==> src/rtl/placement_engine.sv <==
// Graph placement engine: edge ROM (1-cycle read) -> LFSR random-walk placement -> wire cost; start/busy/done|fail, no backpressure.
// Build with ONEHOP_EVAL_EN defined to also accumulate cost_1hop; otherwise cost_1hop is tied to 0.
module placement_engine #(
  parameter int N_NODES   = 16,
  parameter int N_EDGES   = 32,
  parameter int GRID_W    = 8,
  parameter int GRID_H    = 8,
  parameter int MAX_TRIES = 64,
  parameter int CW        = 32,
  localparam int NW = (N_NODES > 1) ? $clog2(N_NODES) : 1,
  localparam int EW = (N_EDGES > 1) ? $clog2(N_EDGES) : 1
) (
  input  logic          clk,
  input  logic          reset,
  input  logic          start,
  input  logic [31:0]   seed_in,
  output logic          edge_rd,
  output logic [EW-1:0] edge_addr,
  input  logic [NW-1:0] edge_a,
  input  logic [NW-1:0] edge_b,
  output logic          busy,
  output logic          done,
  output logic          fail,
  output logic [CW-1:0] cost,
  output logic [CW-1:0] cost_1hop,
  output logic [CW-1:0] cycles
);

  localparam int XW    = (GRID_W > 1) ? $clog2(GRID_W) : 1;
  localparam int YW    = (GRID_H > 1) ? $clog2(GRID_H) : 1;
  localparam int NCELL = GRID_W * GRID_H;
  localparam int CIW   = (NCELL > 1) ? $clog2(NCELL) : 1;
  localparam int TW    = $clog2(MAX_TRIES + 1);

  typedef enum logic [3:0] {
    S_IDLE, S_CLEAR, S_FETCH, S_LATCH, S_PLACE,
    S_EVAL_FETCH, S_EVAL_LAT, S_EVAL_ACC, S_DONE, S_FAIL
  } state_t;

  state_t state, state_nxt;

  logic [31:0]        lfsr;
  logic [NW-1:0]      clr_idx;
  logic [NW-1:0]      cur_a;
  logic [NW-1:0]      cur_b;
  logic [EW-1:0]      edge_idx;
  logic [TW-1:0]      tries;
  logic [N_NODES-1:0] placed;
  logic [NCELL-1:0]   occ;
  logic [XW-1:0]      pos_x [N_NODES];
  logic [YW-1:0]      pos_y [N_NODES];

  logic edge_last, clr_last, try_last;
  assign edge_last = (edge_idx == EW'(N_EDGES - 1));
  assign clr_last  = (clr_idx == NW'(N_NODES - 1));
  assign try_last  = (tries == TW'(MAX_TRIES - 1));

  function automatic logic [31:0] lfsr_next(input logic [31:0] v);
    return (v >> 1) ^ (v[0] ? 32'h8020_0003 : 32'h0);
  endfunction

  // Candidate cell for the current PLACE cycle: random cell if neither end
  // is placed, otherwise a walk of radius 1+tries/4 away from the anchor.
  logic            pa, pb, both, neither;
  logic [NW-1:0]   tgt, anc;
  logic [31:0]     p_mx, p_my;
  int              p_rr, p_nx, p_ny, p_cell;
  logic            p_inb;
  logic [XW-1:0]   cand_x;
  logic [YW-1:0]   cand_y;
  logic [CIW-1:0]  cand_cell;
  logic            cand_ok;
  logic            edge_placed;

  always_comb begin
    pa      = placed[cur_a];
    pb      = placed[cur_b];
    both    = pa & pb;
    neither = ~pa & ~pb;
    anc     = pa ? cur_a : cur_b;
    tgt     = pa ? cur_b : cur_a;
    p_mx    = 32'(lfsr[15:0]) % 32'(GRID_W);
    p_my    = 32'(lfsr[31:16]) % 32'(GRID_H);
    p_rr    = 1 + int'(tries >> 2);
    p_nx    = int'(pos_x[anc]);
    p_ny    = int'(pos_y[anc]);
    case (lfsr[1:0])
      2'd0:    p_nx = p_nx + p_rr;
      2'd1:    p_nx = p_nx - p_rr;
      2'd2:    p_ny = p_ny + p_rr;
      default: p_ny = p_ny - p_rr;
    endcase
    if (neither) begin
      p_nx = int'(p_mx);
      p_ny = int'(p_my);
    end
    p_inb       = (p_nx >= 0) && (p_nx < GRID_W) && (p_ny >= 0) && (p_ny < GRID_H);
    p_cell      = p_inb ? (p_ny * GRID_W + p_nx) : 0;
    cand_x      = XW'(p_nx);
    cand_y      = YW'(p_ny);
    cand_cell   = CIW'(p_cell);
    cand_ok     = p_inb && !occ[cand_cell] && !both;
    edge_placed = both || (!neither && cand_ok);
  end

  int            e_dx, e_dy;
  logic [CW-1:0] ev_cost;

  always_comb begin
    e_dx = int'(pos_x[cur_a]) - int'(pos_x[cur_b]);
    e_dy = int'(pos_y[cur_a]) - int'(pos_y[cur_b]);
    if (e_dx < 0) e_dx = -e_dx;
    if (e_dy < 0) e_dy = -e_dy;
    ev_cost = CW'(e_dx + e_dy - 1);
  end

  always_ff @(posedge clk or negedge reset) begin
    if (!reset) state <= S_IDLE;
    else        state <= state_nxt;
  end

  always_comb begin
    state_nxt = state;
    case (state)
      S_IDLE:       if (start) state_nxt = S_CLEAR;
      S_CLEAR:      if (clr_last) state_nxt = S_FETCH;
      S_FETCH:      state_nxt = S_LATCH;
      S_LATCH:      state_nxt = S_PLACE;
      S_PLACE: begin
        if (edge_placed)                 state_nxt = edge_last ? S_EVAL_FETCH : S_FETCH;
        else if (!cand_ok && try_last)   state_nxt = S_FAIL;
      end
      S_EVAL_FETCH: state_nxt = S_EVAL_LAT;
      S_EVAL_LAT:   state_nxt = S_EVAL_ACC;
      S_EVAL_ACC:   state_nxt = edge_last ? S_DONE : S_EVAL_FETCH;
      S_DONE:       state_nxt = S_IDLE;
      S_FAIL:       state_nxt = S_IDLE;
      default:      state_nxt = S_IDLE;
    endcase
  end

  always_comb begin
    edge_rd = (state == S_FETCH) || (state == S_EVAL_FETCH);
  end

  assign edge_addr = edge_idx;

  always_ff @(posedge clk or negedge reset) begin
    if (!reset) begin
      lfsr     <= 32'd1;
      busy     <= 1'b0;
      done     <= 1'b0;
      fail     <= 1'b0;
      cost     <= '0;
      cycles   <= '0;
      clr_idx  <= '0;
      edge_idx <= '0;
      tries    <= '0;
      cur_a    <= '0;
      cur_b    <= '0;
      placed   <= '0;
      occ      <= '0;
    end else begin
      if (busy) begin
        lfsr   <= lfsr_next(lfsr);
        cycles <= cycles + 1'b1;
      end
      case (state)
        S_IDLE: if (start) begin
          lfsr     <= (seed_in == 32'd0) ? 32'd1 : seed_in;
          cost     <= '0;
          cycles   <= '0;
          done     <= 1'b0;
          fail     <= 1'b0;
          busy     <= 1'b1;
          clr_idx  <= '0;
          edge_idx <= '0;
        end
        S_CLEAR: begin
          placed[clr_idx] <= 1'b0;
          occ             <= '0;
          clr_idx         <= clr_idx + 1'b1;
        end
        S_LATCH, S_EVAL_LAT: begin
          cur_a <= edge_a;
          cur_b <= edge_b;
          tries <= '0;
        end
        S_PLACE: begin
          if (cand_ok) begin
            placed[tgt]    <= 1'b1;
            occ[cand_cell] <= 1'b1;
            tries          <= '0;
          end else if (!both) begin
            tries <= tries + 1'b1;
          end
          if (edge_placed) edge_idx <= edge_last ? '0 : edge_idx + 1'b1;
        end
        S_EVAL_ACC: begin
          cost     <= cost + ev_cost;
          edge_idx <= edge_last ? '0 : edge_idx + 1'b1;
        end
        S_DONE: begin
          done <= 1'b1;
          busy <= 1'b0;
        end
        S_FAIL: begin
          fail <= 1'b1;
          busy <= 1'b0;
          cost <= '0;
        end
        default: ;
      endcase
    end
  end

  // Positions are only meaningful where placed[] is set, so they carry no reset.
  always_ff @(posedge clk) begin
    if (state == S_PLACE && cand_ok) begin
      pos_x[tgt] <= cand_x;
      pos_y[tgt] <= cand_y;
    end
  end

`ifdef ONEHOP_EVAL_EN
  logic [CW-1:0] ev_c1;
  assign ev_c1 = CW'(((e_dx + 1) >> 1) + ((e_dy + 1) >> 1) - 1);

  always_ff @(posedge clk or negedge reset) begin
    if (!reset)                             cost_1hop <= '0;
    else if (state == S_IDLE && start)      cost_1hop <= '0;
    else if (state == S_FAIL)               cost_1hop <= '0;
    else if (state == S_EVAL_ACC)           cost_1hop <= cost_1hop + ev_c1;
  end
`else
  assign cost_1hop = '0;
`endif

endmodule
==> config.mk <==
export PLATFORM = asap7
export DESIGN_NAME = placement_engine
export DESIGN_NICKNAME = d
export VERILOG_FILES = /design/src/rtl/placement_engine.sv
export SDC_FILE = /design/constraint.sdc
export NUM_CORES = 1
export LEC_CHECK = 0
export BUFFER_PORTS_ARGS = -buffer_cell BUFx2_ASAP7_75t_R
export CAP_MARGIN = 25
export CORE_UTILIZATION = 45
export CORNER = TC
export DETAILED_ROUTE_END_ITERATION = 10
export PLACE_DENSITY_LB_ADDON = 0.08
export SLEW_MARGIN = 20
export SYNTH_ARGS = -nofsm -noshare
export SYNTH_HDL_FRONTEND = slang
export SYNTH_SLANG_ARGS = --single-unit
==> constraint.sdc <==
# times in ps, capacitances in fF
create_clock -name clk -period 2450 [get_ports clk]
set_clock_uncertainty 15 [all_clocks]
set_input_delay 122.5 -clock clk [delete_from_list [all_inputs] [get_ports clk]]
set_output_delay 122.5 -clock clk [all_outputs]
set_load 10 [all_outputs]
After elaboration in Yosys (flattened, before gate mapping)
Memories as Yosys holds them, arrays and structs flattened.
Cells that the tools add are included.
- $add $sub $neg: 17
- reduce and logical (&&, ||, !) cells: 40
- multiplexer cells: 58
- bitwise operators: 9
- magnitude comparators: 14
- equal/unequal tests: 20
- operators by type and width (cell ; number):
    $mux 32 ; 13
    $pmux 32 s2 ; 2
    $pmux 64 s2 ; 1
    $pmux 32 s3 ; 1
    $add 32x32->32 ; 2
    $ge 32x1->1 const B ; 2
    $lt 32x5->1 const B ; 2
    $mux 64 ; 1
    $neg 4->32 ; 2
    $or 64x64->64 ; 1
    $add 32x1->32 const B ; 1
    $logic_not 32->1 ; 1
    $mux 4 ; 8
    $pmux 16 s2 ; 1
    $pmux 4 s8 ; 1
    $sub 32x2->32 const B ; 1
    $xor 31x32->32 ; 1
    $lt 4x5->1 const B ; 4
    $and 16x16->16 ; 1
    $eq 4x3->1 const B ; 4
    $mux 16 ; 1
    $not 16->16 ; 1
    $or 16x16->16 ; 1
    $mux 5 ; 3
    45 further kinds ; 102
- bits in writable memories: 96
- logic and storage cells: 174
- output and inout bits: 105
- flip-flop bits (word level): 207
- memories: 2
- memory list (name ; depth ; width ; rd ports ; clocked after Yosys merged registers in ; write ports ; line ; text):
    pos_x ; 16 ; 3 ; 3 ; 0 ; 1 ; 50 ; logic [XW-1:0] pos_x [N_NODES];
    pos_y ; 16 ; 3 ; 3 ; 0 ; 1 ; 51 ; logic [YW-1:0] pos_y [N_NODES];

Logic depth before layout (Yosys ltp)
Gate-level depths: netlist of run 1.
An unclocked memory read counts as a cell.
- word-level depth: 22
- gate-level depth with buffers: 41
- mapped depth without buffers: 38

Worst setup path before layout of run 1
Ideal clock, no wire load.
- path type: reg2reg
- start: reg cur_a[0]
- end: reg cost[26]
- path slack: 1170.9 ps
- data required time: 2412.7 ps
- arrival: 1241.8 ps
- cell stages (with the launch flop): 40
- path through: DFFASRHQNx1 BUFx6f BUFx2 BUFx2 BUFx2 BUFx2 BUFx2 BUFx2 OA211x2 OR3x1 OA211x2 NOR2x1 FAx1 NOR2x1 XNOR2x2 FAx1 NOR2x1 FAx1 (+4 left out) OR4x1 AO21x1 OA21x2 OR5x1 OA21x2 OA22x2 OA21x2 AO21x1 OR4x1 OA211x2 AO21x1 AO22x1 OA21x2 OA33x2 XOR2x2 AO21x1 NAND2x1 NAND2x1
- longest elaborated chain between the ends: 8
- elaborated cells between the ends (all ways): 14
- RTL lines (element ; line ; text):
    start, declared ; 44 ; logic [NW-1:0] cur_a;
    start signal, assigned ; 185 ; cur_a <= edge_a;
    $mem_v2 16x3 (on tied branches) ; -- ;
    $sub 3x3->4 (on tied branches) ; 110, 111 ;
    $neg 4->32 (tied with other cells) ; 112 ; if (e_dx < 0) e_dx = -e_dx;
    $mux 32 (on tied branches) ; 112, 113 ;
    $add 32x32->32 * ; 114 ; ev_cost = CW'(e_dx + e_dy - 1);
    $sub 32x2->32 * ; 114 ;
    $add 32x32->32 * ; 200 ; cost <= cost + ev_cost;
    $pmux 32 s3 * ; 168 ; case (state)
    end signal, assigned ; 200 ;
    end, declared ; 24 ; output logic [CW-1:0] cost,
Every way passes the cells marked *; elsewhere a longest branch is shown, timed or not.
A chain may end at the register's enable or synchronous reset.

Final worst setup path of run 1
- start: reg cur_a[1]
- end: mem pos_y[4][0] (netlist name)
- longest elaborated chain between the ends: 20
- elaborated cells between the ends (all ways): 35
- RTL lines (element ; line ; text):
    $bmux 1 s4 ; 76 ; pa = placed[cur_a];
    $mux 1 (not written as such) ; 76 ;
    $mux 4 ; 80 ; anc = pa ? cur_a : cur_b;
    $mem_v2 16x3 ; -- ;
    $sub 3x6->7 or $add 3x6->7 (tied branches) ; 89, 88 ;
    $pmux 32 s2 ; 87 ; case (lfsr[1:0])
    $mux 32 ; 93 ; if (neither) begin
    $ge 32x1->1 or $lt 32x5->1 (tied branches) ; 97 ; p_inb = (p_nx >= 0) && (p_nx < GRID_W) && (p_ny >= 0) && (p_ny < GRID_H);
    $logic_and 1x1->1 (3 in a row) ; 97 ;
    $mux 6 ; 98 ; p_cell = p_inb ? (p_ny * GRID_W + p_nx) : 0;
    $bmux 1 s6 ; 102 ; cand_ok = p_inb && !occ[cand_cell] && !both;
    $mux 1 (not written as such) ; 102 ;
    $logic_not 1->1 ; 102 ;
    $logic_and 1x1->1 (2 in a row) ; 102 ;
    $logic_and 1x1->1 ; 219 ; if (state == S_PLACE && cand_ok) begin
    $mux 1 ; 219 ;
    $mux 1 (not written as such) ; 221 ; pos_y[tgt] <= cand_y;
    end, declared ; 51 ;
Parallel ways exist; a longest one is shown, timed or not. The select of a mux whose other input is x is not followed.

==> reports/summary.txt, run 1 <==
Status: finished, final reports clean
DR vias: 24095
Critical path type: reg2reg
RSZ-0062 raised after global routing: false
Die Width: 28.4 um
WL final: 8290 um
Wl on M2: 3260 um
First-pass DRT Iterations: 4
Min-delay worst type: in2async
Mapped Cells: 2439
Detailed placer's ending HPWL: 5760 um
Post-synth ARST share: 0.683
Pre-CTS setup slack: 865 ps
Die Y: 28.4 um
Vias in the first global route: 20552
First-pass GRT wire length: 12200 um
Crit path DAT: 1711 ps
Fmax achieved: 0.608 GHz
CTS Hold Bufs: 0
Gpl congestion: 0.603
Die area: 808 sq um
Initial Util: 0.455
Worst skew pair latency: 98 ps
Number of distinct library cells after synthesis: 54
Share of cells above drive strength 1: 0.265
Syn_area_per_cell: 0.129 sq um
M3 wire length: 4050 um
Post-synthesis xor/xnor area fraction: 0.0276
Sink Count: 303
TritonCTS clock tree: done
Area delta synth->final: 6.39%
H-tree levels: 1
GRT Util Overall: 0.119
CP Launch Type: flop
Final ANT Viol Nets: 0
Setup crit start: cur_a[1]
Post-CTS setup buffer count: 0
R2R Path Start: cur_a[1]
Largest family of logic cells by synthesized area: compound AO/OA/AOI/OAI gates
FF/Latch Area: 106 sq um
Ports: 148
Required @ worst endpoint: 2516 ps
Simple-gate share of the synthesized area: 0.250
Final setup fails: 0
Rel. slew slack: 0.277
Rows: 97
Final hold violations: 0
Vias per cell: 8.40
Maxcap violations: 0
WL M4: 749 um
Endpoint type of the worst setup path: flop
Worst Max-Slew Pin Slew: 231 ps
Area occupied by multi-input gates: 180 sq um
Top sig layer: M6
Period utilisation layout: 0.671
List of most frequent post-synthesis cells: NAND2x1, DFFASRHQNx1, INVx1
IO buf count: 115
Count leader, synth: NAND2x1
Fillers: 3624
Post-synthesis compound-gate area fraction: 0.285
Cell taking the most area after synthesis: DFFASRHQNx1
Pin count of the biggest net entering global routing: 110
Sequential element share of the synthesized area: 0.339
Mean routed wirelength per cell: 2.89 um
Synth top area share: 0.250
Yosys Warn Count: 1
Grt ovf: 0
Clk buf depth: 3
Inserted Clock Buffers: 20
Clk root buf: BUFx8
Final-report max-slew violation count: 0
Starting DRT DRC Count: 675
Top_reg_cell synth: DFFASRHQNx1
Min cycle time layout: 1645 ps
Sum Neg Setup Slack: 0 ps
#FFs+latches synth: 303
Clock slew at reported path FFs: 17 ps
Residual DRC: 0
Crit Path Max Fanout: 60
Post_cts resized: 0
Antenna cells: 0
Synth area leaders: DFFASRHQNx1, DFFHQNx1, OA211x2, NAND2x1, AOI21x1
Nets: 2672
Setup ws final: 805 ps
Post-synthesis adder-cell area fraction: 0.0112
Core area: 690 sq um
Post-Syn Area: 314 sq um
-- flip-flops by register name, summed over array words and instances, names as in the netlist, 5 cells and up --
| signal | cells |
|---|---|
| placed | 16 |
| tries | 7 |
| cycles | 32 |
| lfsr | 32 |
| pos_y | 48 |
| edge_addr | 5 |
| pos_x | 48 |
| cost | 32 |
| occ | 64 |
-- cell usage in the layout (no fill, tap or decap), drive strengths merged, types with 51 or more instances in the layout --
cell type and n:
NAND2 238, INV 213, DFFASRHQN 207, TIEHI 207
OA211 197, AND3 189, AO21 182, OR3 174
BUF 164, AOI21 158, DFFHQN 96, AND2 88
OA21 67, NOR2 51, OAI21 51
-- area by class of cell --
cell class | instances | area share
Clock inverter | 9 | 0.00476
Timing Repair Buffer | 137 | 0.0368
Inverter | 207 | 0.0273
Multi-Input combinational cell | 1705 | 0.539
Clock buffer | 27 | 0.0209
Tap cell | 243 | 0.0212
Tie cell | 239 | 0.0313
Sequential cell | 303 | 0.319
-- per-stage QoR --
step / hold WS (ps) / instance area, sq um / util / std cells
2_1_floorplan: 36.5 / 324 / - / 2676
3_3_place_gp: 38.3 / 323 / 0.468 / 2827
3_5_place_dp: 39.0 / 323 / 0.469 / 2828
4_1_cts: 26.1 / 332 / 0.481 / 2864
5_1_grt: 15.7 / 334 / 0.484 / 2870
6_report: 17.9 / 334 / 0.484 / 2870
-- cells by family (layout without fill, tap and decap cells) --
logic type,Yosys count,count (layout)
simple gates,862,862
compound gates,771,771
buf+inv,429,380
flops,303,303
xor+xnor,54,54
fa+ha+maj,18,18
other cells,2,239
-- final timing paths --
check / to / slack, ps / cells past startpoint
setup / recovery: pos_y[4][0] / 805 / 27
hold / removal: cost[31] / 18 / 2
setup reg to reg: pos_y[4][0] / 805 / 27
hold reg to reg: pos_y[2][1] / 39 / 1
max in group asynchronous: lfsr[0] / 2181 / 4
min in group clk: lfsr[29] / 31 / 2
-- per-layer routing --
layer / track usage / vias to the layer above
M7: 0 / -
M6: 0 / 0
M5: 0.0213 / 3
M4: 0.0263 / 177
M3: 0.243 / 1531
M2: 0.292 / 13747
M1: - / 8637
-- critical path, stage by stage (launching register included) --
cell and delay (ps):
DFFASRHQNx1 55, BUFx3 59, INVx1 107, AND2x2 56
AOI221x1 38, AOI22x1 20, BUFx3 54, OAI21x1 133
BUFx3 72, AOI211x1 35, OA33x2 59, AOI21x1 30
FAx1 39, FAx1 47, OA21x2 30, OA31x2 27
AO32x1 117, INVx1 63, OR3x1 55, AND2x4 34
OA221x2 40, AO221x1 28, OA211x2 47, AND3x4 56
BUFx3 63, BUFx16f 49, NAND2x2 41, OA21x2 30
Power of run 1 is not shown: default switching activity piles up to over one toggle a cycle in this logic, so the estimate is an artifact.
==> run 2: changes to the inputs <==
==> constraint.sdc (replaced) <==
# times in ps, capacitances in fF
create_clock -name clk -period 1350 [get_ports clk]
set_clock_uncertainty 15 [all_clocks]
set_input_delay 67.5 -clock clk [delete_from_list [all_inputs] [get_ports clk]]
set_output_delay 67.5 -clock clk [all_outputs]
set_load 10 [all_outputs]
==> run 2 against run 1 <==
- cell area is 1.8% higher
- setup slack got worse by 730 ps
- utilization increased by 0.87 points
- sequential cell count stayed put
- clock-buffer cell count is 3 lower
- critical path depth is 10 higher
- register-to-register slack got worse by 730 ps
- fmax up 29%
- largest cell class unchanged
==> reports/summary.txt, run 2 (synthesis gave the netlist of run 1 again) <==
Grt ovf: 0 (unchanged)
RSZ-0062 raised after global routing: false
Clk buf depth: 3 (unchanged)
Required @ worst endpoint: 1407 ps (-1108 ps)
Nets: 2756 (+3.1%)
H-tree levels: 1 (unchanged)
Die Width: 28.4 um (unchanged)
Mean routed wirelength per cell: 2.80 um (-3.1%)
DR vias: 24547 (+1.9%)
Antenna cells: 0 (unchanged)
Post-route insts no fill: 2953 (+2.9%)
Sum Neg Setup Slack: 0 ps (unchanged)
Rel. slew slack: 0.238 (-0.0392)
Clock slew at reported path FFs: 17 ps (about the same)
# placed instances: 2844 (+0.57%)
Inserted Clock Buffers: 19 (-5.0%)
Worst skew pair latency: 95 ps (-3 ps)
Worst path slowest cell: OA211x2
Starting DRT DRC Count: 696 (+3.1%)
Share of cells above drive strength 1: 0.287 (+0.0225)
Critical path type: reg2reg
Pin count of the biggest net entering global routing: 96 (-13%)
Detailed placer's ending HPWL: 5690 um (-1.2%)
WL final: 8270 um (-0.27%)
Fmax achieved: 0.784 GHz (+29%)
CP Launch Type: flop
Number of flip-flops in the largest register: 64 (unchanged)
Period utilisation layout: 0.945 (+0.273)
M3 wire length: 4000 um (-1.5%)
Final ANT Viol Nets: 0 (unchanged)
Residual DRC: 0 (unchanged)
Fillers: 3604 (-0.55%)
Worst Max-Slew Pin Slew: 244 ps (+12.6 ps)
Sink Count: 303 (unchanged)
Clk root buf: BUFx8
WL M4: 799 um (+6.7%)
Crit Path Max Fanout: 51 (-15%)
Most frequent cells in the layout: NAND2x1, DFFASRHQNx1, TIEHIx1
Final-report max-slew violation count: 0 (unchanged)
Min cycle time layout: 1275 ps (-370 ps)
Core area: 690 sq um (unchanged)
Wl on M2: 3250 um (about the same)
Initial Util: 0.455 (unchanged)
Vias in the first global route: 21497 (+4.6%)
Status: finished, final reports clean
First-pass DRT Iterations: 4 (unchanged)
Post-CTS setup buffer count: 0 (unchanged)
Crit path DAT: 1333 ps (-378 ps)
Endpoint type of the worst setup path: flop
CP peak stage delay: 76 ps (-57 ps)
DP Area: 325 sq um (+0.56%)
Maxcap violations: 0 (unchanged)
Vias per cell: 8.31 (-0.99%)
First-pass GRT wire length: 12300 um (+1.3%)
Die area: 808 sq um (unchanged)
GRT Util Overall: 0.120 (+0.000355)
CTS Hold Bufs: 73 (+73)
Final hold violations: 0 (unchanged)
IO buf count: 115 (unchanged)
Ports: 148 (unchanged)
Biggest register: occ
Min-delay worst type: in2async
Largest registers: occ (64), pos_x (48), pos_y (48)
Rows: 97 (unchanged)
Area delta synth->final: 8.30%
Final Cell Area: 340 sq um (+1.8%)
Die Y: 28.4 um (unchanged)
TritonCTS clock tree: done
Final setup fails: 0 (unchanged)
Crit-path most repeated cell: OA21x2
Most common cell after layout, fill and taps aside: NAND2x1
Gpl congestion: 0.591 (-1.9%)
## run 2: cell count changes in the layout (fill, tap and decap cells not counted), moves of 2 or more
| cell | delta |
|---|---|
| INVx8 | +2 |
| INVx4 | +3 |
| BUFx6f | +7 |
| BUFx2 | +70 |
| INVx3 | -2 |
| BUFx3 | +6 |
| BUFx16f | -2 |
## run 2: critical path: cells and delay by family (launching register included)
family / cells / cell delay (ps)
AO/OA/AOI/OAI: 15 / 470
flip-flops: 1 / 70
adder cells (fa/ha/maj): 6 / 209
buffers and inverters: 4 / 124
AND/OR/NAND/NOR: 9 / 239
XOR/XNOR: 3 / 108
## run 2: layout make-up
cell class | count | area (sq um) | area share
Tie cell | 239 | 10.5 | 0.0307
Sequential cell | 303 | 106 | 0.313
Multi-Input combinational cell | 1705 | 180 | 0.530
Inverter | 207 | 9.11 | 0.0268
Clock buffer | 24 | 7.29 | 0.0214
Tap cell | 243 | 7.09 | 0.0208
Clock inverter | 10 | 1.28 | 0.00377
Timing Repair Buffer | 222 | 18.3 | 0.0537
## run 2: final timing paths
path	from	endpoint	slack [ps]	cells after the start
max	cur_a[0]	cost[26]	75	37
min	reset	cost[23]	5	4
max reg2reg	cur_a[0]	cost[26]	75	37
min reg2reg	pos_y[3][2]	pos_y[3][2]	38	1
max in group asynchronous	reset	occ[9]	1196	5
min in group clk	seed_in[0]	lfsr[0]	5	3
## run 2: stage by stage
| stage | setup WS, ps | util | hold slack, ps |
|---|---|---|---|
| 2_1_floorplan | 70.9 | - | 25.8 |
| 3_3_place_gp | 94.8 | 0.471 | 37.7 |
| 3_5_place_dp | 86.6 | 0.471 | 38.7 |
| 4_1_cts | 85.2 | 0.492 | 2.13 |
| 5_1_grt | 38.1 | 0.493 | 0.382 |
| 6_report | 74.8 | 0.493 | 4.69 |
## run 2: metal layers
metal / global-route usage / share of wire / vias up
M4: 0.0288 / 0.097 / 158
M1: - / - / 8804
M2: 0.296 / 0.39 / 14022
M7: 0 / 0 / -
M6: 0 / 0 / 0
M3: 0.239 / 0.48 / 1563
M5: 0.0211 / 0.026 / 0
Power of run 2 is left out for the same reason.
